File: config.mk
export PLATFORM = ihp-sg13g2
export DESIGN_NAME = multicycle_control_fsm
export DESIGN_NICKNAME = d
export VERILOG_FILES = /design/src/rtl/cpu_types_pkg.sv /design/src/rtl/control_decode.sv /design/src/rtl/multicycle_control_fsm.sv
export SDC_FILE = /design/constraint.sdc
export NUM_CORES = 1
export LEC_CHECK = 0
export ABC_AREA = 1
export BUFFER_PORTS_ARGS = -buffer_cell sg13g2_buf_1
export CORE_UTILIZATION = 30
export CTS_CLUSTER_DIAMETER = 100
export CTS_CLUSTER_SIZE = 6
export DETAILED_ROUTE_END_ITERATION = 12
export PLACE_DENSITY = 0.46
export SKIP_CTS_REPAIR_TIMING = 1
export SYNTH_ARGS = -nofsm -noshare
export SYNTH_HDL_FRONTEND = slang
export SYNTH_SLANG_ARGS = --single-unit
File: constraint.sdc
create_clock -name CLK -period 2.58 [get_ports CLK]
set_input_delay 0 -clock CLK [delete_from_list [all_inputs] [get_ports CLK]]
set_output_delay 0 -clock CLK [all_outputs]
set_load 0.02 [all_outputs]
File: src/rtl/cpu_types_pkg.sv
// cpu_types_pkg: shared ALU ops, FSM states, opcodes and the decoded control word
package cpu_types_pkg;
  typedef enum logic [3:0] {
    ALU_SLL, ALU_SRL, ALU_ADD, ALU_SUB, ALU_AND, ALU_OR, ALU_XOR, ALU_NOR, ALU_SLT, ALU_SLTU
  } aluop_t;
  typedef enum logic [2:0] {FETCH, DECODE, EXEC, MEM, WB, HALT, ERR} ctrl_state_t;
  typedef enum logic [3:0] {
    C_ALU, C_BEQ, C_BNE, C_J, C_JR, C_JAL, C_LW, C_SW, C_LL, C_SC, C_HALT
  } iclass_t;
  typedef struct packed {
    iclass_t    cls;
    aluop_t     alu_op;
    logic [1:0] portb_src;
    logic       ext_src;
    logic       lui_src;
    logic       rtype;
    logic       check_over;
  } ctrl_word_t;
  localparam logic [5:0] OP_RTYPE = 6'b000000;
  localparam logic [5:0] OP_J     = 6'b000010;
  localparam logic [5:0] OP_JAL   = 6'b000011;
  localparam logic [5:0] OP_BEQ   = 6'b000100;
  localparam logic [5:0] OP_BNE   = 6'b000101;
  localparam logic [5:0] OP_ADDI  = 6'b001000;
  localparam logic [5:0] OP_ADDIU = 6'b001001;
  localparam logic [5:0] OP_SLTI  = 6'b001010;
  localparam logic [5:0] OP_SLTIU = 6'b001011;
  localparam logic [5:0] OP_ANDI  = 6'b001100;
  localparam logic [5:0] OP_ORI   = 6'b001101;
  localparam logic [5:0] OP_XORI  = 6'b001110;
  localparam logic [5:0] OP_LUI   = 6'b001111;
  localparam logic [5:0] OP_LW    = 6'b100011;
  localparam logic [5:0] OP_SW    = 6'b101011;
  localparam logic [5:0] OP_LL    = 6'b110000;
  localparam logic [5:0] OP_SC    = 6'b111000;
  localparam logic [5:0] OP_HALT  = 6'b111111;
  localparam logic [5:0] F_SLL    = 6'b000000;
  localparam logic [5:0] F_SRL    = 6'b000010;
  localparam logic [5:0] F_JR     = 6'b001000;
  localparam logic [5:0] F_ADD    = 6'b100000;
  localparam logic [5:0] F_ADDU   = 6'b100001;
  localparam logic [5:0] F_SUB    = 6'b100010;
  localparam logic [5:0] F_SUBU   = 6'b100011;
  localparam logic [5:0] F_AND    = 6'b100100;
  localparam logic [5:0] F_OR     = 6'b100101;
  localparam logic [5:0] F_XOR    = 6'b100110;
  localparam logic [5:0] F_NOR    = 6'b100111;
  localparam logic [5:0] F_SLT    = 6'b101010;
  localparam logic [5:0] F_SLTU   = 6'b101011;
endpackage

File: src/rtl/control_decode.sv
// control_decode: combinational opcode/funct to control word decoder with illegal flag
module control_decode
  import cpu_types_pkg::*;
#(
  parameter int ATOMIC_EN = 1
) (
  input  logic [5:0] op,
  input  logic [5:0] fn,
  output ctrl_word_t cw,
  output logic       illegal
);
  // I-type ALU ops take the immediate on port b; sign-extension only for arithmetic/compare forms
  always_comb begin
    cw = '0;
    illegal = 1'b0;
    case (op)
      OP_RTYPE: begin
        cw.rtype = 1'b1;
        case (fn)
          F_SLL:  begin cw.alu_op = ALU_SLL; cw.portb_src = 2'b10; end
          F_SRL:  begin cw.alu_op = ALU_SRL; cw.portb_src = 2'b10; end
          F_JR:   cw.cls = C_JR;
          F_ADD:  begin cw.alu_op = ALU_ADD; cw.check_over = 1'b1; end
          F_ADDU: cw.alu_op = ALU_ADD;
          F_SUB:  begin cw.alu_op = ALU_SUB; cw.check_over = 1'b1; end
          F_SUBU: cw.alu_op = ALU_SUB;
          F_AND:  cw.alu_op = ALU_AND;
          F_OR:   cw.alu_op = ALU_OR;
          F_XOR:  cw.alu_op = ALU_XOR;
          F_NOR:  cw.alu_op = ALU_NOR;
          F_SLT:  cw.alu_op = ALU_SLT;
          F_SLTU: cw.alu_op = ALU_SLTU;
          default: illegal = 1'b1;
        endcase
      end
      OP_J:     cw.cls = C_J;
      OP_JAL:   cw.cls = C_JAL;
      OP_BEQ:   begin cw.cls = C_BEQ; cw.alu_op = ALU_SUB; end
      OP_BNE:   begin cw.cls = C_BNE; cw.alu_op = ALU_SUB; end
      OP_ADDI:  begin cw.alu_op = ALU_ADD; cw.portb_src = 2'b01; cw.ext_src = 1'b1; cw.check_over = 1'b1; end
      OP_ADDIU: begin cw.alu_op = ALU_ADD; cw.portb_src = 2'b01; cw.ext_src = 1'b1; end
      OP_SLTI:  begin cw.alu_op = ALU_SLT; cw.portb_src = 2'b01; cw.ext_src = 1'b1; end
      OP_SLTIU: begin cw.alu_op = ALU_SLTU; cw.portb_src = 2'b01; cw.ext_src = 1'b1; end
      OP_ANDI:  begin cw.alu_op = ALU_AND; cw.portb_src = 2'b01; end
      OP_ORI:   begin cw.alu_op = ALU_OR; cw.portb_src = 2'b01; end
      OP_XORI:  begin cw.alu_op = ALU_XOR; cw.portb_src = 2'b01; end
      OP_LUI:   begin cw.alu_op = ALU_OR; cw.portb_src = 2'b01; cw.lui_src = 1'b1; end
      OP_LW:    begin cw.cls = C_LW; cw.alu_op = ALU_ADD; cw.portb_src = 2'b01; cw.ext_src = 1'b1; end
      OP_SW:    begin cw.cls = C_SW; cw.alu_op = ALU_ADD; cw.portb_src = 2'b01; cw.ext_src = 1'b1; end
      OP_LL:    begin cw.cls = C_LL; cw.alu_op = ALU_ADD; cw.portb_src = 2'b01; cw.ext_src = 1'b1; illegal = (ATOMIC_EN == 0); end
      OP_SC:    begin cw.cls = C_SC; cw.alu_op = ALU_ADD; cw.portb_src = 2'b01; cw.ext_src = 1'b1; illegal = (ATOMIC_EN == 0); end
      OP_HALT:  cw.cls = C_HALT;
      default:  illegal = 1'b1;
    endcase
  end
endmodule

File: src/rtl/multicycle_control_fsm.sv
// multicycle_control_fsm: FETCH/DECODE/EXEC/MEM/WB sequencer with memory timeout, overflow trap and sticky halt/err
module multicycle_control_fsm
  import cpu_types_pkg::*;
#(
  parameter int MEM_TIMEOUT = 64,
  parameter int ATOMIC_EN   = 1,
  parameter int OVF_TRAP    = 1
) (
  input  logic        CLK,
  input  logic        RST,
  input  logic [31:0] instr,
  input  logic        ihit,
  input  logic        dhit,
  input  logic        zero,
  input  logic        overflow,
  output logic [1:0]  PC_src,
  output logic        PC_EN,
  output logic        IR_EN,
  output logic        Ext_src,
  output logic        LUI_src,
  output logic [1:0]  portb_src,
  output logic [1:0]  RegDst,
  output aluop_t      ALU_op,
  output logic        iREN,
  output logic        dREN,
  output logic        dWEN,
  output logic        datomic,
  output logic [1:0]  MemtoReg,
  output logic        RegWrite,
  output logic        check_over,
  output logic        exc,
  output logic        halt,
  output logic        err,
  output logic [2:0]  state
);
  localparam int CW = $clog2(MEM_TIMEOUT + 1);
  ctrl_state_t    cur, nxt;
  ctrl_word_t     cw_q, dec_cw;
  logic           dec_illegal, timeout, trap, unused_bits;
  logic [11:0]    ir_q;
  logic [CW-1:0]  cnt;
  assign unused_bits = ^instr[25:6];
  assign timeout = cnt == CW'(MEM_TIMEOUT - 1);
  assign trap = (OVF_TRAP != 0) && cw_q.check_over && overflow;
  assign state = RST ? 3'd0 : cur;
  assign halt = !RST && cur == HALT;
  assign err = !RST && cur == ERR;
  control_decode #(.ATOMIC_EN(ATOMIC_EN)) u_dec (
    .op(ir_q[11:6]),
    .fn(ir_q[5:0]),
    .cw(dec_cw),
    .illegal(dec_illegal)
  );
  // state, IR (opcode+funct only), latched control word and wait counter
  always_ff @(posedge CLK or posedge RST) begin
    if (RST) begin
      cur <= FETCH;
      ir_q <= '0;
      cw_q <= '0;
      cnt <= '0;
    end else begin
      cur <= nxt;
      if (IR_EN) ir_q <= {instr[31:26], instr[5:0]};
      if (cur == DECODE) cw_q <= dec_cw;
      cnt <= (nxt != cur || !(cur inside {FETCH, MEM})) ? '0 : cnt + 1'b1;
    end
  end
  // next state and strobes; everything held low while reset is asserted
  always_comb begin
    nxt = cur;
    PC_src = 2'b00;
    PC_EN = 1'b0;
    IR_EN = 1'b0;
    Ext_src = 1'b0;
    LUI_src = 1'b0;
    portb_src = 2'b00;
    RegDst = 2'b00;
    ALU_op = ALU_SLL;
    iREN = 1'b0;
    dREN = 1'b0;
    dWEN = 1'b0;
    datomic = 1'b0;
    MemtoReg = 2'b00;
    RegWrite = 1'b0;
    check_over = 1'b0;
    exc = 1'b0;
    if (!RST && cur inside {EXEC, MEM, WB}) begin
      ALU_op = cw_q.alu_op;
      portb_src = cw_q.portb_src;
      Ext_src = cw_q.ext_src;
      LUI_src = cw_q.lui_src;
      check_over = cw_q.check_over;
    end
    if (!RST) begin
      case (cur)
        FETCH: begin
          iREN = 1'b1;
          IR_EN = ihit;
          PC_EN = ihit;
          nxt = ihit ? DECODE : timeout ? ERR : FETCH;
        end
        DECODE: nxt = dec_illegal ? ERR : dec_cw.cls == C_HALT ? HALT : EXEC;
        EXEC: begin
          case (cw_q.cls)
            C_BEQ, C_BNE: begin
              PC_EN = (cw_q.cls == C_BEQ) == zero;
              PC_src = PC_EN ? 2'b01 : 2'b00;
              nxt = FETCH;
            end
            C_J:  begin PC_EN = 1'b1; PC_src = 2'b10; nxt = FETCH; end
            C_JR: begin PC_EN = 1'b1; PC_src = 2'b11; nxt = FETCH; end
            C_JAL: begin
              PC_EN = 1'b1;
              PC_src = 2'b10;
              RegWrite = 1'b1;
              RegDst = 2'b10;
              MemtoReg = 2'b10;
              nxt = FETCH;
            end
            C_LW, C_SW, C_LL, C_SC: nxt = MEM;
            default: nxt = WB;
          endcase
        end
        MEM: begin
          dREN = cw_q.cls inside {C_LW, C_LL};
          dWEN = cw_q.cls inside {C_SW, C_SC};
          datomic = cw_q.cls inside {C_LL, C_SC};
          nxt = dhit ? (cw_q.cls == C_SW ? FETCH : WB) : timeout ? ERR : MEM;
        end
        WB: begin
          RegWrite = !trap;
          exc = trap;
          RegDst = cw_q.rtype ? 2'b00 : 2'b01;
          MemtoReg = cw_q.cls inside {C_LW, C_LL, C_SC} ? 2'b01 : 2'b00;
          nxt = FETCH;
        end
        default: nxt = cur;
      endcase
    end
  end
endmodule

[Word level (Yosys, flattened, before mapping)]
Cells that the tools add are included.
Storage, ports and cells
  ROM bits: 0
  memories kept: 0
  register bits: 36
  RAM bits: 0
  latch bits: 0
Cells by class
  $mul: 0
  add/subtract/negate cells: 1
  divide/modulo/power cells: 0
  $lt $le $gt $ge: 0
  shift-type cells: 0
  reductions and logical operators: 33
  mux-type cells: 59
  equal/unequal tests: 48
  bitwise operators: 0
Operators with widths (count)
  $eq A6 B6 Y1 const B: 15
  $eq A6 B4 Y1 const B: 9
  $pmux W4 S10: 1
  $pmux W4 S9: 1
  $pmux W4 S8: 1
  $mux W3: 10
  $mux W1: 26
  $eq A6 B2 Y1 const B: 3
  $reduce_or A17 Y1: 1
  $eq A4 B3 Y1 const B: 4
  $reduce_or A2 Y1: 8
  $pmux W3 S5: 1
  $mux W2: 7
  $reduce_or A13 Y1: 1
  $eq A4 B4 Y1 const B: 3
  $eq A6 B3 Y1 const B: 2
  $logic_not A6 Y1: 2
  $pmux W2 S2: 3
  $reduce_or A12 Y1: 1
  $pmux W1 S2: 5
  $eq A3 B3 Y1 const B: 3
  $eq A4 B2 Y1 const B: 2
  $reduce_bool A2 Y1: 4
  $reduce_or A8 Y1: 1
  20 further kinds: 27

[Logic depth before layout (Yosys ltp)]
Gate-level depths: netlist of the first run.
  depth in word-level cells: 11
  mapped depth: 12

[Hierarchy]
From an unflattened synthesis of the first run, not the netlist that was laid out.
Unflattened totals
  cells, all modules: 322
  area total of the unflattened synthesis: 4305.6 sq um
Modules (own cells, without submodules)
  multicycle_control_fsm: instances 1, cells each 219, area each 3481.8 sq um
  control_decode: instances 1, cells each 103, area each 823.7 sq um

[Least setup slack after synthesis of the first run]
Ideal clock, no wire load.
  path kind: register -> register
  start point: reg cur[0]
  end point: reg cnt[1]
  data arrival time: 967 ps
  slack: 1481 ps
  clock period less this slack: 1099 ps
  buffers on the path: 2
  cell stages (with the launch flop): 12
  path through: dfrbpq_1 > inv_8 > nor3_2 > buf_8 > nand2_2 > nand2_1 > nor2b_1 > nand2_1 > nand3_1 > nand3_1 > buf_4 > nor3_1
On the way
  cells in the longest elaborated chain, start to end: 6
Ends and longest elaborated chain
  start, declared: RTL line multicycle_control_fsm.sv:37  | ctrl_state_t cur, nxt;
  start signal, assigned: RTL line multicycle_control_fsm.sv:62  | cur <= nxt;
  $eq A3 B3 Y1 (tied with other cells): RTL line multicycle_control_fsm.sv:95  | case (cur)
  $pmux W3 S5: RTL line multicycle_control_fsm.sv:95
  $mux W3: RTL line multicycle_control_fsm.sv:94  | if (!RST) begin
  $ne A3 B3 Y1: RTL line multicycle_control_fsm.sv:65  | cnt <= (nxt != cur || !(cur inside {FETCH, MEM})) ? '0 : cnt + 1'b1;
  $logic_or A1 B1 Y1 (*): RTL line multicycle_control_fsm.sv:65
  $mux W7 (*): RTL line multicycle_control_fsm.sv:65
  end signal, assigned: RTL line multicycle_control_fsm.sv:65
  end, declared: RTL line multicycle_control_fsm.sv:41  | logic [CW-1:0] cnt;
Every way passes the cells marked *; elsewhere a longest branch is shown, timed or not.
A chain may end at the register's enable or synchronous reset.

[Worst setup path in the final report of the first run]
  start point: reg cur[2]
  end point: out IR_EN
On the way
  cells in the longest elaborated chain, start to end: 3
Ends and longest elaborated chain
  $logic_not A3 Y1: RTL line multicycle_control_fsm.sv:95
  $mux W1: RTL line multicycle_control_fsm.sv:95
  $mux W1: RTL line multicycle_control_fsm.sv:94
  end, declared: RTL line multicycle_control_fsm.sv:18  | output logic IR_EN,
No other way between the ends.

==> metrics, run 1 <==
Slew Limit Headroom 84.57%; Fill cells 893; Primary FF master, synth dfrbpq_1; FF-to-FF setup slack 1130 ps; Tcrit/Tclk final 60.37%; worst clock skew 6.132 ps; CTS tree done; CTS Sinks 36; Critical Path Start Type register; DP HPWL 6.849 mm; Area Growth Syn to Fin 15.91%; Crit path max-delay family buffers and inverters; I/O pins 66; starting density of the core 30.99%; die span in y 151.7 um; #FFs+latches synth 36; Slowest-stage cell, CP nor2_1; Reg2Reg Launch Point cur[2]; final wirelength 8.401 mm; drt pass-1 iters 4; pins over their fanout limit 0; WP buf/inv 4; unrepaired setup endpoints after global routing no; Metal4 Routed Length 122 um; mux share of post-synthesis cell area 0.8889%; Worst Hold Path EP cur[2]; Yosys cell types 28; f_max 642.1 MHz; vias per inst 5.606; count of final hold-check violations 0; Yosys Warn Count 1; Slew @ Worst Pin 387.0 ps; Crit path largest cell delay 340 ps; Mapped Nets 338; Die X 151.7 um; Max Fanout on Critical Path 8; Overflow after GRT 0; GP Congestion 0.4933; largest net degree at the start of global routing 9; Compound-Gate Fraction of Synth Area 9.417%; critical path, cell by cell inv_8 > nand3_1 > nor2_1 > buf_1 > buf_1 > buf_1; simple-gate share of the synthesized area 35.38%; CORE AREA 13170 um2; initial antenna violation count 0; TNS Setup 0 ps; WL per Instance 22.34 um; most frequent cells in the layout 59 x buf_1, 52 x nand2_1, 41 x nor2_1; Final #Nets 412; wire length on Metal2 4.463 mm; Tapcells 0; Final min period 1558 ps; worst hold path startpoint RST; Peak supply drop 4.220 mV; Antenna Nets Post-Route 0; H-tree Lvls 3; Antenna diodes 0; HP Class in2reg; main combinational cell family by area after synthesis simple AND/OR/NAND/NOR gates; DR iter-0 viols 109; row cnt 30; Seq/Total Area, Yosys 43.20%; Layout Cells excl Fill 376; share of cells above drive strength 1 7.979%; start point of the critical path cur[2]; Pwr Density 451.2 nW/um2; Max clock buf depth 2; Worst-Skew Late Latency 230 ps; final setup fails 0; vias in the first global route 2165; first-pass GRT wire length 13.38 mm; most common cell after layout, fill and taps aside buf_1; Critical R2R Capture cnt[6]; Worst EP required 2580 ps; worst-case reg-to-reg path depth 7; Synth Cell Area 4082 um2; Die Area 23000 um2; dpl cells 351; maxcap violations 0; synthesized area per cell 13.61 um2; Clock Pin Slew Worst Setup and Hold Paths 40 ps; Hold Crit Depth 5; Top Layer Used Metal4; Worst Setup End Kind output pin; Synth Instances 300; drt drc 0; clock root cell buf_4; Setup CP Type reg2out; data arrival time of the worst path 1560 ps; area of the multi-input gates 1938 um2; overall via count from detail_route 2108; Lkg Pwr 539.5 nW; Metal3 wire len 3.816 mm; Total GRT Usage 5.201%; most frequent CP cell buf_1; Storage cell area 1764 um2; input/output buffers 45; Pins Over Slew Limit 0; Num CTS Buffers 9; xor-xnor portion of the synthesized cell area 1.778%; status completed
-- cell families after synthesis --
family / count (synthesis)
simple gates: 169
xor+xnor: 5
buf+inv: 48
compound gates: 40
flops: 36
mux: 2
-- through the flow --
stage / utilization, % / hold slack [ps] / setup WS, ps / power, mW / instance area (um2)
after floorplan: - / 99.39 / 1481 / 1.717 / 4082
after global placement: 33.28 / 160.8 / 1099 / 1.882 / 4384
after detailed placement: 33.28 / 162.5 / 1106 / 1.879 / 4384
after CTS: 34.44 / -87.97 / 958.2 / 2.151 / 4536
after global routing: 35.92 / 141.6 / 812.0 / 2.302 / 4732
final: 35.92 / 114.8 / 1023 / 2.135 / 4732
-- layer usage --
layer / global-route usage [%] / vias to the layer above
Metal2: 12.58 / 924
Metal5: 0 / -
Metal3: 8.675 / 27
Metal4: 0 / 0
Metal1: - / 1157
-- report_power, final --
part | switching [mW] | internal (mW)
clock network | 0.133 | 0.132
registers | 0.113 | 1.05
logic | 0.456 | 0.251
total | 0.703 | 1.43
-- state kept, by name, indices dropped and copies added (netlist names) --
signal  count
ir_q       12
cur         3
cw_q       14
cnt         7
-- cell type report --
class                   count  area share (%)
flip-flops and latches     36           37.27
clock inverters             4          0.4601
clock buffers               9           2.761
inverters                  40           5.368
repair buffers             71           13.19
multi-input cells         216           40.95
-- worst min-delay path, delay by kind of cell --
family | cells | cell delay [ps]
buffers and inverters | 2 | 120
AND/OR/NAND/NOR | 3 | 190
-- synthesized netlist by cell type (3+ instances only) --
master | instances | area share (%)
a21oi_1 | 8 | 1.8
a22oi_1 | 6 | 1.6
buf_1 | 4 | 0.71
dfrbpq_1 | 36 | 43
inv_1 | 32 | 4.3
inv_2 | 6 | 1.1
nand2_1 | 52 | 9.2
nand2_2 | 5 | 1.3
nand2b_1 | 3 | 0.67
nand3_1 | 19 | 4.2
nand3b_1 | 3 | 0.93
nand4_1 | 4 | 1.1
nor2_1 | 41 | 7.3
nor2_2 | 3 | 0.80
nor2b_1 | 10 | 2.2
nor3_1 | 20 | 4.4
nor3_2 | 4 | 1.6
nor4_1 | 3 | 0.80
o21ai_1 | 24 | 5.3
xnor2_1 | 5 | 1.8
-- worst max path at each step --
stage	slack [ps]	endpoint	cells past startpoint
global route	810	IR_EN	6
global placement	1100	cnt[6]	7
detailed placement	1110	cnt[6]	7
finish	1020	IR_EN	6
CTS	960	IR_EN	6
floorplan	1480	cnt[1]	11
(Power assumes the default switching activity.)
==> run 2, diff against run 1 <==
Settings changed: ABC_AREA 1 to 0.
Clock period 2.58 ns to 1.6 ns, I/O delays scaled along.
==> metrics, run 2 <==
status completed; maxcap violations 0 (unchanged); Storage cell area 1764 um2 (unchanged); H-tree Lvls 3 (unchanged); simple-gate share of the synthesized area 28.37% (-7.0 points); Tcrit/Tclk final 87.54%; area of the multi-input gates 2148 um2 (+11%); pins over their fanout limit 0 (unchanged); Overflow after GRT 0 (unchanged); Critical Path Start Type register; Lkg Pwr 538.5 nW (-0.18%); DP HPWL 7.079 mm (+3.4%); synth top area cells dfrbpq_1 42%, mux2_1 6.9%, nor2_1 6.4%; Num CTS Buffers 9 (unchanged); vias per inst 5.938 (+5.9%); Reg power frac 51.9% (-2.5 points); GP Congestion 0.4798 (-2.7%); Worst-Skew Late Latency 230 ps (about the same); Top Registers cw_q: 14 flops, ir_q: 12 flops, cnt: 7 flops; xor-xnor portion of the synthesized cell area 1.735% (-0.042 points); synthesized area per cell 14.47 um2 (+6.3%); Design Power 3.713 mW (+74%); most frequent cells in the layout 70 x buf_1, 37 x nor2_1, 36 x dfrbpq_1; count of final hold-check violations 0 (unchanged); unrepaired setup endpoints after global routing no; Die X 153.1 um (+0.93%); I/O pins 66 (unchanged); Reg with most FFs cw_q; max reg flops 14 (unchanged); Compound-Gate Fraction of Synth Area 14.31% (+4.9 points); WL per Instance 24.00 um (+7.4%); Max Fanout on Critical Path 8 (unchanged); Fill cells 897 (+0.45%); Final min period 1401 ps; Area Growth Syn to Fin 17.92%; #FFs+latches synth 36 (unchanged); Antenna Nets Post-Route 0 (unchanged); HP Class in2reg; final setup fails 0 (unchanged); critical path, cell by cell inv_1 > nor2_1 > nand4_1 > buf_2 > nor3_1 > nand2b_1 > buf_1; overall via count from detail_route 2209 (+4.8%); clock root cell buf_4; TNS Setup 0 ps (unchanged); setup slack after layout 199.4 ps (-823.1 ps); data arrival time of the worst path 1400 ps (-160 ps); drt drc 0 (unchanged); Crit path largest cell delay 270 ps (-70 ps); Setup CP Type reg2out; CTS Sinks 36 (unchanged); final wirelength 8.929 mm (+6.3%); Slew @ Worst Pin 352.8 ps (-34.22 ps); main combinational cell family by area after synthesis simple AND/OR/NAND/NOR gates; Yosys cell types 31 (+11%); DR iter-0 viols 93 (-15%); Int Pwr 2.468 mW (+72%); CORE AREA 13340 um2 (+1.2%); row cnt 30 (unchanged); Primary FF master, synth dfrbpq_1; Antenna diodes 0 (unchanged); top cells by count, synth 37 x nor2_1, 36 x dfrbpq_1, 24 x inv_1, 22 x o21ai_1, 19 x a21oi_1; die span in y 153.1 um (+0.93%); Worst Setup End Kind output pin; most frequent cell after synthesis nor2_1; CTS tree done; P_sw 1.245 mW (+77%); Max clock buf depth 2 (unchanged); Seq/Total Area, Yosys 42.17% (-1.0 points); vias in the first global route 2365 (+9.2%); Synth Cell Area 4182 um2 (+2.4%); input/output buffers 45 (unchanged); Setup WS pre-CTS 318.4 ps (-787.3 ps); Yosys Warn Count 1 (unchanged); Synth top area share 42.17% (-1.0 points); first-pass GRT wire length 14.22 mm (+6.2%); initial antenna violation count 0 (unchanged); mux share of post-synthesis cell area 6.942% (+6.1 points); Pins Over Slew Limit 0 (unchanged); Worst EP required 1600 ps (-980 ps); Tapcells 0 (unchanged); Clock Pin Slew Worst Setup and Hold Paths 40 ps (about the same); combinational share of power 36.5% (+3.4 points); Slowest-stage cell, CP dfrbpq_1; Sw Ratio 33.53% (+0.62 points); f_max 714.0 MHz; share of cells above drive strength 1 3.763% (-4.2 points); starting density of the core 31.36% (+0.37 points); largest net degree at the start of global routing 9 (unchanged); Pwr Density 753.0 nW/um2 (+67%); Final #Nets 408 (-0.97%); power share of the clock group 11.6% (-0.9 points); drt pass-1 iters 4 (unchanged); Synth Instances 289 (-3.7%); Peak supply drop 6.414 mV (+52%); Synth area leader dfrbpq_1; Slew Limit Headroom 85.93% (+1.4 points); Total GRT Usage 5.335% (+0.13 points); Mapped Nets 327 (-3.3%); most common cell after layout, fill and taps aside buf_1; Die Area 23430 um2 (+1.9%); worst clock skew 6.057 ps (-0.07456 ps)
[run 2: cell count changes in the layout (fill, tap and decap cells not counted), sizes merged, moves of 8 or more]
cell,before,now
inv,44,28
nand2,57,19
mux2,2,16
a21oi,8,19
and2,1,16
buf,68,82
nand3,19,11
nor3,24,9
[run 2: final cells by class]
cell class | count | area share, %
Clock buffer | 9 | 2.649
Clock inverter | 4 | 0.4415
Inverter | 24 | 2.649
Multi-Input combinational cell | 214 | 43.56
Sequential cell | 36 | 35.76
Timing Repair Buffer | 85 | 14.94
[run 2: final timing paths]
path | depth (start not counted) | startpoint | slack, ps | to
min | 4 | dhit | 50 | cur[0]
max | 7 | cur[1] | 200 | RegWrite
min reg2reg | 2 | cw_q[7] | 300 | cw_q[7]
max in group asynchronous | 4 | RST | 940 | ir_q[4]
min in group asynchronous | 3 | RST | 320 | cur[2]
max reg2reg | 5 | ir_q[9] | 300 | cur[2]
[run 2: routing by layer]
metal	GRT usage [%]	routed length [um]
Metal2	13.31	4836
Metal3	8.583	4026
Metal4	0	67
Metal5	0	0
[run 2: stage by stage]
| stage | instances | instance area (um2) | hold WS [ps] | utilization (%) |
|---|---|---|---|---|
| final | 372 | 4932 | 52.62 | 36.98 |
| after detailed placement | 344 | 4560 | 190.7 | 34.19 |
| after global routing | 372 | 4932 | 75.38 | 36.98 |
| after floorplan | 289 | 4182 | 108.3 | - |
| after CTS | 357 | 4712 | -60.60 | 35.33 |
| after global placement | 344 | 4560 | 189.7 | 34.19 |
[run 2: kinds of logic after synthesis]
group / after synthesis
compound gates: 59
buf+inv: 39
simple gates: 134
flops: 36
xor+xnor: 5
mux: 16
[run 2: power by group through the flow]
stage | Sequential, mW | Combinational, mW | Clock (mW)
floorplan | 1.84 | 1.07 | 0
global placement | 1.94 | 1.33 | 0
detailed placement | 1.95 | 1.33 | 0
CTS | 1.93 | 1.33 | 0.447
global route | 1.98 | 1.53 | 0.485
finish | 1.93 | 1.36 | 0.431
[run 2: critical path, delay by kind of cell, from the launching register on]
kind	cells	cell delay, ps
simple gates	4	510
buf+inv	3	390
flops	1	270
